$ cat config.mk
export PLATFORM = asap7
export DESIGN_NAME = dmem_arbiter
export DESIGN_NICKNAME = d
export VERILOG_FILES = /design/src/rtl/dmem_arbiter.sv
export SDC_FILE = /design/constraint.sdc
export NUM_CORES = 1
export LEC_CHECK = 0
export BUFFER_PORTS_ARGS = -buffer_cell BUFx2_ASAP7_75t_R
export CAP_MARGIN = 30
export CORE_AREA = 1 1 7.8 14.6
export CORNER = BC
export CTS_CLUSTER_SIZE = 10
export DETAILED_ROUTE_END_ITERATION = 16
export DIE_AREA = 0 0 8.8 15.6
export GPL_ROUTABILITY_DRIVEN = 0
export PLACE_DENSITY = 0.86
export RECOVER_POWER = 25
export SYNTH_ARGS = -nofsm -noshare
export SYNTH_HDL_FRONTEND = slang
export SYNTH_SLANG_ARGS = --single-unit
$ cat constraint.sdc
# times in ps, capacitances in fF
create_clock -name clk -period 170 [get_ports clk]
set_input_delay 34 -clock clk [delete_from_list [all_inputs] [get_ports clk]]
set_output_delay 34 -clock clk [all_outputs]
set_load 5 [all_outputs]
$ cat src/rtl/dmem_arbiter.sv
// Two-requester data-memory arbiter: combinational round-robin grant with
// per-requester bus lock, and a one-cycle read response routed to the owner.
module dmem_arbiter #(
  parameter int DATA_WIDTH = 32,
  parameter int MASK_WIDTH = DATA_WIDTH / 8
) (
  input  logic                  clk,
  input  logic                  arst_n,
  input  logic                  m0_req,
  input  logic                  m0_lock,
  input  logic                  m0_we,
  input  logic [DATA_WIDTH-1:0] m0_addr,
  input  logic [DATA_WIDTH-1:0] m0_wdata,
  input  logic [MASK_WIDTH-1:0] m0_mask,
  output logic                  m0_gnt,
  output logic                  m0_rvalid,
  output logic [DATA_WIDTH-1:0] m0_rdata,
  input  logic                  m1_req,
  input  logic                  m1_lock,
  input  logic                  m1_we,
  input  logic [DATA_WIDTH-1:0] m1_addr,
  input  logic [DATA_WIDTH-1:0] m1_wdata,
  input  logic [MASK_WIDTH-1:0] m1_mask,
  output logic                  m1_gnt,
  output logic                  m1_rvalid,
  output logic [DATA_WIDTH-1:0] m1_rdata,
  output logic                  mem_en,
  output logic                  mem_we,
  output logic [DATA_WIDTH-1:0] mem_addr,
  output logic [DATA_WIDTH-1:0] mem_wdata,
  output logic [MASK_WIDTH-1:0] mem_mask,
  input  logic [DATA_WIDTH-1:0] mem_rdata
);

  typedef enum logic [1:0] {
    IDLE  = 2'd0,
    LOCK0 = 2'd1,
    LOCK1 = 2'd2
  } state_t;

  state_t state_q, state_d;
  logic   last_grant;
  logic   rsp_pending;
  logic   rsp_owner;
  logic   g0, g1;
  logic   read_gnt;

  always_comb begin
    g0      = 1'b0;
    g1      = 1'b0;
    state_d = state_q;
    // Reset level gates the grant so nothing reaches memory while held in reset.
    if (arst_n) begin
      case (state_q)
        IDLE: begin
          if (m0_req && (!m1_req || last_grant)) g0 = 1'b1;
          else if (m1_req)                       g1 = 1'b1;
          if (g0 && m0_lock)      state_d = LOCK0;
          else if (g1 && m1_lock) state_d = LOCK1;
        end
        LOCK0: begin
          g0 = m0_req;
          if (!m0_req || !m0_lock) state_d = IDLE;
        end
        LOCK1: begin
          g1 = m1_req;
          if (!m1_req || !m1_lock) state_d = IDLE;
        end
        default: state_d = IDLE;
      endcase
    end
  end

  assign m0_gnt    = g0;
  assign m1_gnt    = g1;
  assign mem_en    = g0 | g1;
  assign mem_we    = g0 ? m0_we   : (g1 ? m1_we   : 1'b0);
  assign mem_mask  = g0 ? m0_mask : (g1 ? m1_mask : '0);
  assign mem_addr  = g1 ? m1_addr  : m0_addr;
  assign mem_wdata = g1 ? m1_wdata : m0_wdata;
  assign read_gnt  = mem_en & ~mem_we;

  assign m0_rvalid = arst_n & rsp_pending & ~rsp_owner;
  assign m1_rvalid = arst_n & rsp_pending &  rsp_owner;
  assign m0_rdata  = mem_rdata;
  assign m1_rdata  = mem_rdata;

  always_ff @(posedge clk) begin
    if (!arst_n) begin
      state_q     <= IDLE;
      last_grant  <= 1'b1;
      rsp_pending <= 1'b0;
      rsp_owner   <= 1'b0;
    end else begin
      state_q     <= state_d;
      rsp_pending <= read_gnt;
      if (mem_en)   last_grant <= g1;
      if (read_gnt) rsp_owner  <= g1;
    end
  end

endmodule
=== Yosys cells after proc, flatten, opt, wreduce, memory -nomap -nowiden ===
Cells that the tools add are included.

* Register bits: 5
* Output and inout bits: 138
* Logic and storage cells: 50

* Equal/unequal tests: 5
* Mux-type cells: 22
* Bitwise gates (word level): 7
* Reduce and logical (&&, ||, !) cells: 12

{| class="wikitable"
|+ Operators with widths
! cell !! number
|-
| 32-bit two-way mux || 2
|-
| 1-bit two-way mux || 11
|-
| 2-bit two-way mux || 4
|-
| 4-bit two-way mux || 2
|-
| 2-bit case mux with 3 select lines || 1
|-
| 1-bit AND || 4
|-
| 1-bit logical NOT || 4
|-
| 2-bit != test, second input constant || 2
|-
| 1-bit case mux with 2 select lines || 2
|-
| 1-bit logical AND || 3
|-
| 1-bit logical OR || 3
|-
| 3-bit != test, second input constant || 1
|-
| 3-bit AND reduction || 1
|-
| 2-bit by 1-bit == test with 1-bit output, second input constant || 1
|-
| 2-bit == test, second input constant || 1
|-
| 2-bit logical NOT || 1
|-
| 1-bit inverter || 2
|-
| 1-bit bitwise OR || 1
|}

=== Depth between registers and ports, before layout ===
Gate-level depths: netlist of run 1.

* Word-level depth: 12
* Gate-level depth with buffers: 5
* Mapped depth without buffers: 4

=== Worst setup path before layout of run 1 ===
Ideal clock, no wire load.

* Path type: flip-flop to output port
* Start point: register state_q[0]
* End point: output port mem_mask[0]
* Arrival: 147.7 ps
* Required time: 136.0 ps
* Setup slack: -11.7 ps
* Cell stages (with the launch flop): 6
* Cells stage by stage: DFFHQNx1 -> AND3x4 -> OAI21x1 -> BUFx3 -> INVx3 -> AO22x1

* Cells in the longest elaborated chain, start to end: 5
* Elaborated cells on any way between the ends: 9
* Classes of those cells: 2 x eq/ne; 6 x mux; 1 x reduce/logical

{| class="wikitable"
|+ Ends and longest elaborated chain
! what !! line !! text
|-
| start: declaration || 41 || <nowiki>state_t state_q, state_d;</nowiki>
|-
| start signal: assignment || 95 || <nowiki>state_q <= state_d;</nowiki>
|-
| 2-bit == test / 2-bit logical NOT (equally long branches) || 54 || <nowiki>case (state_q)</nowiki>
|-
| 1-bit case mux with 2 select lines * || 54 ||
|-
| 1-bit two-way mux * || 53 || <nowiki>if (arst_n) begin</nowiki>
|-
| via m1_gnt || 24 || <nowiki>output logic m1_gnt,</nowiki>
|-
| 4-bit two-way mux * (2 in series) || 78 || <nowiki>assign mem_mask = g0 ? m0_mask : (g1 ? m1_mask : '0);</nowiki>
|-
| end: declaration || 31 || <nowiki>output logic [MASK_WIDTH-1:0] mem_mask,</nowiki>
|}

Mark *: on every way through the listed nets, which the timed path passes. The rest lies on a longest branch.

=== Final worst setup path of run 1 ===
* Start point: register state_q[0]
* End point: output port mem_wdata[6]

* Cells in the longest elaborated chain, start to end: 4
* Elaborated cells on any way between the ends: 5
* Classes of those cells: 1 x eq/ne; 3 x mux; 1 x reduce/logical

{| class="wikitable"
|+ Ends and longest elaborated chain
! what !! line !! text
|-
| 2-bit == test / 2-bit logical NOT (equally long branches) || 54 ||
|-
| 1-bit case mux with 2 select lines * || 54 ||
|-
| 1-bit two-way mux * || 53 ||
|-
| 32-bit two-way mux * || 80 || <nowiki>assign mem_wdata = g1 ? m1_wdata : m0_wdata;</nowiki>
|-
| end: declaration || 30 || <nowiki>output logic [DATA_WIDTH-1:0] mem_wdata,</nowiki>
|}

Every way passes the cells marked *; elsewhere a longest branch is shown, timed or not.

==> results.txt, run 1 <==
Nets@finish = 595
Die area = 137 um2
Multi-input logic area = 17.2 um2
Clock Tree Buf Depth = 2
WHS = 13.2 ps
Synth Cell Area = 25.6 um2
Synth async-reset ratio = 0
Synth warn = 1
Ant diodes = 0
Final critical-path required period = 224 ps
Final antenna-violating net count = 0
Crit Path Max Fanout = 9
Reg area = 1.47 um2
PwrDens = 13300 nW/um2
Slew Limit Fails = 0
# hold bufs at CTS = 0
Vias/cell = 6.34
Synth cell types = 19
Tcrit/Tclk final = 1.32
Fin area = 47.9 um2
Worst path required time = 136 ps
Power share of the clock group = 0.108
Most frequent cells in the layout = BUFx2 (146), BUFx6f (70), OA211x2 (67)
Achievable Freq = 4450 MHz
Sw Ratio = 0.387
Vias in the first global route = 3154
Post-synth top flop = DFFHQNx1
Largest net degree at the start of global routing = 40
Hold violation count in the final report = 0
First-pass GRT wire length = 1700 um
I/O Buffers = 217
Placement row count = 50
Seq cells post-synth = 5
CTS buffer count = 3
DR iter-0 viols = 69
GRT Util Overall = 0.0982
IO Pins = 314
CTS tree = built
Max stage delay on crit path = 38 ps
Internal Power = 391 uW
Root Driver = BUFx4
Hold crit path type = in -> reg
Avg Cell Area, Syn = 0.100 um2
Max-cap viol count = 0
WS Path Type = reg -> out
DP HPWL = 883 um
DP Area = 39.7 um2
Unrepaired setup endpoints after global routing = true
Maximum vdd drop = 2.40 mV
Worst Clk Skew = 0.608 ps
Final setup viols = 72
Failing checks = setup timing
Grt ovf = 0
Vias after detailed routing = 3286
Clk pin slew, worst setup/hold paths = 8 ps
Relative slew slack = 0.869
Slack of the critical path = -54.5 ps
Worst Tran Pin Value = 41.8 ps
CP Launch Type = flop
Worst-path cell chain = AND3x4, BUFx12f, BUFx6f, OA211x2, AO21x2, BUFx4f
Initial DRT Pass Iterations = 4
CTS H-tree lvls = 1
Sequential power share = 0.080
Die width = 8.80 um
CTS sink count = 5
Synth-to-layout area growth = 87.0%
Crit. End Element = primary output
P_leak = 35.0 nW
Status = finished, violations left
Clk Latency, worst-skew pair = 34 ps
Most common cell after layout, fill and taps aside = BUFx2
DRC violations left = 0
Combinational power share = 0.813
FILL cells = 434
Register area share after synthesis = 0.0569
Starting density of the core = 0.281
Fraction of layout cells with a size suffix above 1 = 0.955
CP arrival = 190 ps
Post-Route WL = 1190 um
Pwr Total = 638 uW
Critical path's slowest cell = DFFHQNx1
Avg WL per Cell = 2.29 um
Die Y = 15.6 um
NetSw = 247 uW
Syn_nets = 432
Core outline area = 91.1 um2
Mapped Cells = 256
==> power groups by stage <==
stage	combinational, mW	sequential [mW]	clock (mW)
5_1_grt	0.532	0.0511	0.0725
2_1_floorplan	0.337	0.0498	0
3_3_place_gp	0.399	0.0511	0
4_1_cts	0.511	0.0502	0.0694
6_report	0.519	0.0509	0.0686
3_5_place_dp	0.401	0.0512	0
==> worst max-delay path: cells and delay by family (launching register included) <==
kind	cells	cell delay (ps)
simple gates	1	24
flops	1	38
buf+inv	3	47
compound gates	2	44
==> metal layers <==
metal,share of wire,wire length (um),track usage,up-vias
M1,-,-,-,1212
M2,0.29,345,0.161,1572
M3,0.41,492,0.187,346
M4,0.22,256,0.0930,131
M5,0.075,89,0.0432,25
M6,0.0017,2,0.00382,0
M7,0,0,0,-
==> cells in the mapped netlist (3+ instances only) <==
cell type / number / share of area
AND2x2: 4 / 0.014
BUFx2: 84 / 0.24
INVx1: 3 / 0.0051
OA211x2: 67 / 0.31
AND3x1: 3 / 0.010
AO21x1: 14 / 0.048
AO21x2: 50 / 0.20
NAND2x1: 3 / 0.010
BUFx3: 4 / 0.014
AO22x1: 4 / 0.021
BUFx6f: 6 / 0.034
DFFHQNx1: 5 / 0.057
==> registers in the layout, indices dropped and copies added (netlist names) <==
register     flops
state_q          2
last_grant       1
rsp_owner        1
rsp_pending      1
==> path summary, 6_finish.rpt <==
kind	depth (start not counted)	slack, ps	from	endpoint
min reg2reg	2	58	rsp_owner$_SDFFE_PN0P_	rsp_owner$_SDFFE_PN0P_
max	6	-54	state_q[0]$_SDFFE_PN0P_	mem_wdata[6]
max reg2reg	6	23	state_q[0]$_SDFFE_PN0P_	state_q[1]$_SDFFE_PN0P_
min	2	13	m0_lock	state_q[0]$_SDFFE_PN0P_
==> logic make-up (layout without fill, tap and decap cells) <==
group,Yosys count,count (layout),share of synthesized area
AO/OA/AOI/OAI,140,140,0.596
buffers and inverters,98,260,0.295
AND/OR/NAND/NOR,13,13,0.0524
flip-flops,5,5,0.0569
==> cell type report <==
| cell class | count | area share |
|---|---|---|
| clock buffer | 4 | 0.00792 |
| inverter | 4 | 0.00487 |
| multi-input combinational | 153 | 0.359 |
| sequential | 5 | 0.0308 |
| tap | 100 | 0.0609 |
| timing repair buffer | 252 | 0.537 |
==> through the flow <==
step	util	cells	worst slack [ps]	setup TNS (ps)
5_1_grt	0.525	518	-59.9	-3964
4_1_cts	0.518	516	-55.5	-3681
3_3_place_gp	0.435	501	-26.3	-1548
2_1_floorplan	-	256	-8.06	-403
3_5_place_dp	0.435	501	-27.6	-1672
6_report	0.525	518	-54.5	-3606
==> what timing repair did <==
action / 4_1_cts / 5_1_grt
setup buffers: 4 / 2
setup endpoints to repair: 72 / 72
pin swaps: 6 / 8
cloned: 7 / 2
resized for setup: 223 / 12
(Power assumes the default switching activity.)
==> run 2: changes to the inputs <==
--- a/config.mk
+++ b/config.mk
@@ -15,6 +15,7 @@
 export GPL_ROUTABILITY_DRIVEN = 0
 export PLACE_DENSITY = 0.86
 export RECOVER_POWER = 25
+export SETUP_SLACK_MARGIN = 5.0
 export SYNTH_ARGS = -nofsm -noshare
 export SYNTH_HDL_FRONTEND = slang
 export SYNTH_SLANG_ARGS = --single-unit
==> results.txt, run 2 (synthesized netlist as in run 1, its figures left out) <==
Clock Tree Buf Depth = 2 (unchanged)
First-pass GRT wire length = 1560 um (-8.2%)
Slack of the critical path = -55.6 ps (-1.14 ps)
Buf+Inv Stages, Crit Path = 2 (-1)
Crit Path Max Fanout = 39 (+30)
Register-to-Register Path Depth = 5 (-1)
Critical path's slowest cell = DFFHQNx1
Relative slew slack = 0.873 (+0.00338)
Synth-to-layout area growth = 67.5%
CP Launch Type = flop
Vias after detailed routing = 3165 (-3.7%)
CTS buffer count = 3 (unchanged)
Slew Limit Fails = 0 (unchanged)
Max-cap viol count = 0 (unchanged)
WS Path Type = reg -> out
Most frequent cells in the layout = BUFx2 (163), OA211x2 (67), AO21x2 (64)
Setup TNS = -3562 ps (+44.4 ps)
Nets@finish = 581 (-2.4%)
Achievable Freq = 4430 MHz (-0.50%)
Initial DRT Pass Iterations = 4 (unchanged)
Clk Latency, worst-skew pair = 34 ps (about the same)
Starting density of the core = 0.281 (unchanged)
Worst Hold End = state_q[1]$_SDFFE_PN0P_
Root Driver = BUFx4
# hold bufs at CTS = 0 (unchanged)
Ant diodes = 0 (unchanged)
Most common cell after layout, fill and taps aside = BUFx2
Post-Route WL = 1050 um (-11%)
Vias/cell = 6.28 (-1.0%)
Status = finished, violations left
Die width = 8.80 um (unchanged)
DRC violations left = 0 (unchanged)
Largest net degree at the start of global routing = 44 (+10%)
Multi-input logic area = 17.2 um2 (unchanged)
CP arrival = 192 ps (about the same)
Crit. End Element = primary output
Most flop-heavy register = state_q
WHS = 13.2 ps (-0.0281 ps)
FILL cells = 454 (+4.6%)
RR Endpoint = state_q[1]$_SDFFE_PN0P_
DP HPWL = 874 um (-1.1%)
Unrepaired setup endpoints after global routing = true
Worst path required time = 136 ps (about the same)
GRT Util Overall = 0.0884 (-0.00989)
Placement row count = 50 (unchanged)
Avg WL per Cell = 2.09 um (-8.7%)
CTS sink count = 5 (unchanged)
I/O Buffers = 217 (unchanged)
Tcrit/Tclk final = 1.33 (+0.00669)
Crit path depth = 5 (-1)
Failing checks = setup timing
Maximum vdd drop = 3.20 mV (+33%)
Die Y = 15.6 um (unchanged)
Worst Clk Skew = 0.728 ps (+0.120 ps)
Final critical-path required period = 226 ps (+1.14 ps)
Grt ovf = 0 (unchanged)
P_leak = 28.8 nW (-18%)
Final antenna-violating net count = 0 (unchanged)
IO Pins = 314 (unchanged)
CTS tree = built
Vias in the first global route = 3089 (-2.1%)
Family with the most delay on the worst path = compound AO/OA/AOI/OAI gates
CTS H-tree lvls = 1 (unchanged)
Clk pin slew, worst setup/hold paths = 8 ps (about the same)
Worst reg2reg setup slack = 24 ps (about the same)
Final setup viols = 72 (unchanged)
Core outline area = 91.1 um2 (unchanged)
R2R Path Start = state_q[0]$_SDFFE_PN0P_
Worst hold path depth = 2 (unchanged)
Hold violation count in the final report = 0 (unchanged)
Worst-path cell chain = AND3x4, OAI21x1, BUFx10, AO21x2, BUFx6f
Hold crit path type = in -> reg
Min-delay src = m1_lock
Die area = 137 um2 (unchanged)
DR iter-0 viols = 84 (+22%)
Worst Tran Pin Value = 40.7 ps (-1.08 ps)
Fraction of layout cells with a size suffix above 1 = 0.960 (+0.00585)
PwrDens = 13300 nW/um2 (about the same)
Reg area = 1.47 um2 (unchanged)
Max reg flops = 2 (unchanged)
Max stage delay on crit path = 40 ps (+2 ps)
[run 2: cell count changes in the layout (fill, tap and decap cells not counted), sizes merged]
cell / delta
BUF: -14
[run 2: per-stage QoR]
stage | std cells | total power [mW] | util | worst slack [ps] | area (um2)
after floorplan | 256 | 0.387 | - | -8.06 | 26.0
after global placement | 500 | 0.452 | 0.434 | -26.0 | 39.6
after detailed placement | 500 | 0.454 | 0.434 | -26.0 | 39.6
after CTS | 504 | 0.565 | 0.465 | -52.7 | 42.4
after global routing | 504 | 0.589 | 0.471 | -59.6 | 42.9
final | 504 | 0.571 | 0.471 | -55.6 | 42.9
[run 2: worst max-delay path by stage]
| stage | from | endpoint | slack (ps) |
|---|---|---|---|
| finish | state_q[0]$_SDFFE_PN0P_ | mem_wdata[2] | -56 |
| detailed placement | arst_n | mem_mask[0] | -26 |
| global route | state_q[0]$_SDFFE_PN0P_ | mem_mask[0] | -60 |
| CTS | state_q[0]$_SDFFE_PN0P_ | mem_mask[0] | -53 |
| global placement | m1_req | mem_mask[0] | -26 |
| floorplan | state_q[0]$_SDFFE_PN0P_ | mem_addr[12] | -8 |
[run 2: worst reg2reg max path: stages (launching register included)]
cell and delay, ps:
DFFHQNx1 40, AND3x4 27, OAI21x1 16, BUFx10 25, INVx4 15, AND2x2 16
[run 2: final cells by class]
cell class,instances,area share
repair buffers,238,0.484
multi-input cells,153,0.400
well taps,100,0.0680
flip-flops and latches,5,0.0343
clock buffers,4,0.00884
inverters,4,0.00510
[run 2: timing repair]
| action | CTS | global route |
|---|---|---|
| setup endpoints to repair | 72 | 72 |
| resized for setup | 100 | 18 |
| setup buffers | 1 | 0 |
| pin swaps | 1 | 3 |
[run 2: report_power, final]
group          internal, mW  switching [mW]
Sequential           0.0479         0.00232
Combinational         0.243           0.210
Clock                0.0493          0.0189
[run 2: per-layer routing]
layer / GRT usage / share of wire / routed length [um]
M3: 0.159 / 0.41 / 429
M7: 0 / 0 / 0
M6: 0.00239 / 0.0019 / 2
M5: 0.0374 / 0.073 / 77
M4: 0.0803 / 0.23 / 239
M2: 0.161 / 0.29 / 306
